==> config.mk <==
export PLATFORM = ihp-sg13g2
export DESIGN_NAME = mem_bus_arbiter
export DESIGN_NICKNAME = d
export VERILOG_FILES = /design/src/rtl/mem_bus_pkg.sv /design/src/rtl/mem_bus_rr_pick.sv /design/src/rtl/mem_bus_arbiter.sv
export SDC_FILE = /design/constraint.sdc
export NUM_CORES = 1
export LEC_CHECK = 0
export BUFFER_PORTS_ARGS = -buffer_cell sg13g2_buf_4
export CORE_ASPECT_RATIO = 2
export CORE_MARGIN = 20
export CORE_UTILIZATION = 35
export DETAILED_ROUTE_END_ITERATION = 6
export PLACE_DENSITY = 0.84
export SETUP_SLACK_MARGIN = 0.2
export SYNTH_ARGS = -nofsm -noshare
export SYNTH_HDL_FRONTEND = slang
export SYNTH_HIERARCHICAL = 1
export SYNTH_SLANG_ARGS = --single-unit
==> constraint.sdc <==
create_clock -name clk -period 1.55 [get_ports clk]
set_input_delay 0.2325 -clock clk [delete_from_list [all_inputs] [get_ports clk]]
set_output_delay 0.2325 -clock clk [all_outputs]
set_load 0.01 [all_outputs]
==> src/rtl/mem_bus_pkg.sv <==
// Shared types and constants for the two-master memory bus arbiter.
package mem_bus_pkg;

    typedef enum logic [1:0] {
        IDLE = 2'd0,
        GNT0 = 2'd1,
        GNT1 = 2'd2
    } arb_state_t;

    localparam int ADDR_W = 32;
    localparam int DATA_W = 32;
    localparam int BE_W   = 4;

    // Returned to a master whose transfer was cut short by the stall watchdog.
    localparam logic [DATA_W-1:0] TIMEOUT_RDATA = 32'hDEADBEEF;

endpackage

==> src/rtl/mem_bus_rr_pick.sv <==
// Combinational winner selection between two requesters.
module mem_bus_rr_pick #(
    parameter int PRIORITY_MODE = 0
) (
    input  logic req0,
    input  logic req1,
    input  logic last_grant,
    output logic pick0,
    output logic pick1
);

    // last_grant = 1 means m1 owned the bus last, so m0 wins a round-robin tie.
    always_comb begin
        pick0 = 1'b0;
        pick1 = 1'b0;
        if (req0 && req1) begin
            if (PRIORITY_MODE != 0 || last_grant) begin
                pick0 = 1'b1;
            end else begin
                pick1 = 1'b1;
            end
        end else begin
            pick0 = req0;
            pick1 = req1;
        end
    end

endmodule

==> src/rtl/mem_bus_arbiter.sv <==
// Two-master to one-slave arbiter for the waitrequest-style memory bus,
// one transfer per grant with an idle bubble, plus a stall watchdog.
module mem_bus_arbiter
    import mem_bus_pkg::*;
#(
    parameter int PRIORITY_MODE  = 0,
    parameter int TIMEOUT_CYCLES = 1024
) (
    input  logic              clk,
    input  logic              rst,
    input  logic [ADDR_W-1:0] m0_address,
    input  logic              m0_read,
    input  logic              m0_write,
    input  logic [DATA_W-1:0] m0_writedata,
    input  logic [BE_W-1:0]   m0_byteenable,
    output logic              m0_waitrequest,
    output logic [DATA_W-1:0] m0_readdata,
    input  logic [ADDR_W-1:0] m1_address,
    input  logic              m1_read,
    input  logic              m1_write,
    input  logic [DATA_W-1:0] m1_writedata,
    input  logic [BE_W-1:0]   m1_byteenable,
    output logic              m1_waitrequest,
    output logic [DATA_W-1:0] m1_readdata,
    output logic [ADDR_W-1:0] s_address,
    output logic              s_read,
    output logic              s_write,
    output logic [DATA_W-1:0] s_writedata,
    output logic [BE_W-1:0]   s_byteenable,
    input  logic              s_waitrequest,
    input  logic [DATA_W-1:0] s_readdata,
    output logic [1:0]        grant,
    output logic              timeout_err
);

    localparam int WDOG_W = $clog2(TIMEOUT_CYCLES + 1);
    localparam logic [WDOG_W-1:0] WDOG_MAX = WDOG_W'(TIMEOUT_CYCLES);

    arb_state_t        state_reg;
    logic [1:0]        grant_reg;
    logic              last_grant_reg;
    logic [WDOG_W-1:0] wdog_reg;
    logic              timeout_err_reg;
    logic [1:0]        release_reg;

    logic [1:0]        req;
    logic [1:0]        wait_vec;
    logic [DATA_W-1:0] rdata_vec [2];
    logic              pick0;
    logic              pick1;
    logic              cur_req;

    assign req     = {m1_read | m1_write, m0_read | m0_write};
    assign cur_req = |(req & grant_reg);

    // A master being released by the watchdog is still holding its old request
    // during the release cycle, so it must not take part in that arbitration.
    mem_bus_rr_pick #(
        .PRIORITY_MODE(PRIORITY_MODE)
    ) u_pick (
        .req0      (req[0] & ~release_reg[0]),
        .req1      (req[1] & ~release_reg[1]),
        .last_grant(last_grant_reg),
        .pick0     (pick0),
        .pick1     (pick1)
    );

    for (genvar gi = 0; gi < 2; gi++) begin : g_resp
        assign wait_vec[gi]  = grant_reg[gi] ? s_waitrequest : ~release_reg[gi];
        assign rdata_vec[gi] = grant_reg[gi]   ? s_readdata :
                               release_reg[gi] ? TIMEOUT_RDATA : '0;
    end

    assign m0_waitrequest = wait_vec[0];
    assign m1_waitrequest = wait_vec[1];
    assign m0_readdata    = rdata_vec[0];
    assign m1_readdata    = rdata_vec[1];
    assign grant          = grant_reg;
    assign timeout_err    = timeout_err_reg;

    // A simultaneous read+write from a master is forwarded as a write only.
    always_comb begin
        s_address    = '0;
        s_read       = 1'b0;
        s_write      = 1'b0;
        s_writedata  = '0;
        s_byteenable = '0;
        if (grant_reg[0]) begin
            s_address    = m0_address;
            s_read       = m0_read & ~m0_write;
            s_write      = m0_write;
            s_writedata  = m0_writedata;
            s_byteenable = m0_byteenable;
        end else if (grant_reg[1]) begin
            s_address    = m1_address;
            s_read       = m1_read & ~m1_write;
            s_write      = m1_write;
            s_writedata  = m1_writedata;
            s_byteenable = m1_byteenable;
        end
    end

    always_ff @(posedge clk or posedge rst) begin
        if (rst) begin
            state_reg       <= IDLE;
            grant_reg       <= 2'b00;
            last_grant_reg  <= 1'b1;
            wdog_reg        <= '0;
            timeout_err_reg <= 1'b0;
            release_reg     <= 2'b00;
        end else begin
            release_reg <= 2'b00;
            case (state_reg)
                IDLE: begin
                    if (pick0) begin
                        state_reg      <= GNT0;
                        grant_reg      <= 2'b01;
                        last_grant_reg <= 1'b0;
                        wdog_reg       <= '0;
                    end else if (pick1) begin
                        state_reg      <= GNT1;
                        grant_reg      <= 2'b10;
                        last_grant_reg <= 1'b1;
                        wdog_reg       <= '0;
                    end
                end
                GNT0, GNT1: begin
                    if (!cur_req || !s_waitrequest) begin
                        state_reg <= IDLE;
                        grant_reg <= 2'b00;
                    end else if (wdog_reg >= WDOG_MAX - WDOG_W'(1)) begin
                        state_reg       <= IDLE;
                        grant_reg       <= 2'b00;
                        wdog_reg        <= WDOG_MAX;
                        timeout_err_reg <= 1'b1;
                        release_reg     <= grant_reg;
                    end else begin
                        wdog_reg <= wdog_reg + WDOG_W'(1);
                    end
                end
                default: begin
                    state_reg <= IDLE;
                    grant_reg <= 2'b00;
                end
            endcase
        end
    end

endmodule

==> results_dict.tcl <==
set metrics [dict create \
    crit_path_start_kind "flip-flop" \
    critPathKind "flip-flop to output pin" \
    stdcell_count 691 \
    floorplan.initialDensity_pct 36.2 \
    cpPeakStageDelay_ps 220 \
    fin_crit_sh_pct 84.0 \
    cts_tree "done" \
    num_io_pins 314 \
    synth_seq_cells 17 \
    cpMaxStageDelayCell "dfrbpq_2" \
    wl_metal2_um 12100 \
    overflow 0 \
    largest_register_ff_count 11 \
    drv_fanout 0 \
    layout_common_cells "buf_4, inv_1, a22oi_1" \
    nWellTaps 0 \
    post-route-min-period_ps 1300 \
    crit_top_cell "buf_2" \
    cts.reportedPaths.clkPinSlew_ps 30 \
    synth-compound-area-share_pct 43.5 \
    drtPass1Iterations 4 \
    worst_pin_slew_ps 285 \
    crit_arrival_ps 1070 \
    syn_area_um2 3840 \
    yosys_warnings 4 \
    row_count 38 \
    grt_antenna_before_repair 0 \
    metal4_length_um 1370 \
    ff2ff_setup_slack_ps 310 \
    crit_chain "nor2b_2 -> buf_2 -> buf_2 -> a22oi_1 -> inv_1 -> buf_4" \
    fin_skew_ps 2.05 \
    drtAntennaViolNets 0 \
    clockBufferDepth 2 \
    cts_hold_buf 0 \
    min_path_type "flip-flop to flip-flop" \
    first_iter_violations 288 \
    syn_avg_cell_area_um2 11.1 \
    finalSetupTns_ps 0 \
    coreArea_um2 10600 \
    nFillCells 463 \
    drive_gt1_share_pct 50.5 \
    utilization_pct 82.2 \
    synth_xor_area_share_pct 0.378 \
    crit_fanout 8 \
    final_common_cell "buf_4" \
    p_leak_nw 221 \
    grt_max_degree 9 \
    run_status "complete, no violations" \
    yosysTopAreaCellShare_pct 21.7 \
    die_h_um 188 \
    root_buffer "buf_8" \
    io_buffers 313 \
    end_kind "output pin" \
    synth_seq_area_share_pct 21.7 \
    dr_wl_metal3_um 10300 \
    setup_violations 0 \
    clock-sinks 17 \
    max_freq_mhz 768 \
    wl_per_cell_um 34.4 \
    slew_viol_final 0 \
    grt.total_usage_pct 14.3 \
    crit_end "s_writedata[24]" \
    critPathRequiredTime_ps 1320 \
    startpoint "grant[1]$_DFFE_PP0P_" \
    rsz0062_at_grt "yes" \
    worstSkewPairLatency_ps 140 \
    synth_comb_area_leader "compound AO/OA/AOI/OAI gates" \
    hold_ws_ps 290 \
    ys_top_cells_by_area "dfrbpq_1, a22oi_1, a21o_1, inv_1, o21ai_1" \
    area_growth_syn_to_layout_pct 127 \
    power.density_nw_per_um2 563 \
    grt_pass1_vias 3393 \
    yosys.area_share.simple_pct 17.2 \
    ys_types 27 \
    gp_congestion 0.560 \
    drcViolationCount 0 \
    design.die.area_um2 21500 \
    r2r-end "wdog_reg[1]$_DFFE_PP0P_" \
    finalPower_mw 4.92 \
    layout.nets 865 \
    synth_top_area_cell "dfrbpq_1" \
    synth_cells 347 \
    dp_hpwl_um 21600 \
    hold_violations 0 \
    die_w_um 114 \
    relSlewSlack_pct 88.6 \
    cap_viol_max_count 0 \
    dpl.cell_count 676 \
    antenna_cells 0 \
    htree_levels 2 \
    syn_nets 522 \
    reg2reg_from "grant[1]$_DFFE_PP0P_" \
    ir_drop_mv 7.70 \
    cts-buffers-inserted 5 \
    reg2reg_depth 7 \
    muxShareOfSynthArea_pct 0 \
    drt_wl_total_um 23800 \
    vias_per_cell 5.74 \
    via_count 3967 \
    grt_pass1_wl_um 31300 \
]
-- worst min-delay path by stage --
stage	startpoint	to	slack (ps)	depth (start not counted)
global placement	timeout_err$_DFFE_PP0P_	timeout_err$_DFFE_PP0P_	280	1
CTS	s_waitrequest	release_reg[1]$_DFF_PP0_	290	3
finish	timeout_err$_DFFE_PP0P_	timeout_err$_DFFE_PP0P_	290	1
global route	s_waitrequest	release_reg[1]$_DFF_PP0_	300	3
floorplan	wdog_reg[7]$_DFFE_PP0P_	wdog_reg[7]$_DFFE_PP0P_	270	1
detailed placement	timeout_err$_DFFE_PP0P_	timeout_err$_DFFE_PP0P_	280	1
-- cells in the mapped netlist, drive strengths merged --
library cell   n
inv           78
a22oi         70
a21o          48
buf           30
o21ai         24
and2          22
dfrbpq        17
nor2          11
a21oi          8
nand2          8
nand2b         7
nand3          5
nand3b         4
nor2b          4
and4           3
or2            3
nand4          2
and3           1
nor3           1
xnor2          1
-- area by class of cell --
cell class | instances | area, um^2 | area share, %
clock inverters | 3 | 16.3 | 0.187
inverters | 78 | 425 | 4.86
repair buffers | 366 | 4980 | 57.1
clock buffers | 5 | 118 | 1.35
flip-flops and latches | 17 | 835 | 9.56
multi-input cells | 222 | 2360 | 27.0
-- power by group --
group,switching [mW],internal [mW],total [mW]
clock network,0.128,0.243,0.371
logic,1.84,1.97,3.81
registers,0.0514,0.682,0.734
total,2.02,2.90,4.92
-- layer usage --
layer / up-vias / global-route usage [%] / part of all wire [%]
Metal1: 1886 / - / -
Metal2: 1897 / 38.0 / 51
Metal3: 182 / 20.5 / 43
Metal4: 2 / 0.237 / 5.8
Metal5: - / 0 / 0.18
-- per-stage QoR --
step / cell area [um^2] / setup WS (ps)
2_1_floorplan: 3840 / 350
3_3_place_gp: 8480 / 135
3_5_place_dp: 8480 / 87.9
4_1_cts: 8650 / 189
5_1_grt: 8730 / 177
6_report: 8730 / 247
-- what timing repair did --
item / in CTS / in global routing
setup buffers: 1 / 6
setup endpoints to repair: 69 / 83
resized for setup: 13 / 13
pin swaps: 0 / 1
-- worst max-delay path, delay by kind of cell (launching register included) --
kind | cells | cell delay, ps
AO/OA/AOI/OAI | 1 | 90
buffers and inverters | 4 | 440
flip-flops | 1 | 220
AND/OR/NAND/NOR | 1 | 180
-- cell families (layout without fill, tap and decap cells) --
logic type             Yosys count  after routing
AO/OA/AOI/OAI                  150            150
buffers and inverters          108            452
AND/OR/NAND/NOR                 71             71
flip-flops                      17             17
XOR/XNOR                         1              1
No activity file was read; power rests on OpenSTA's default activity.
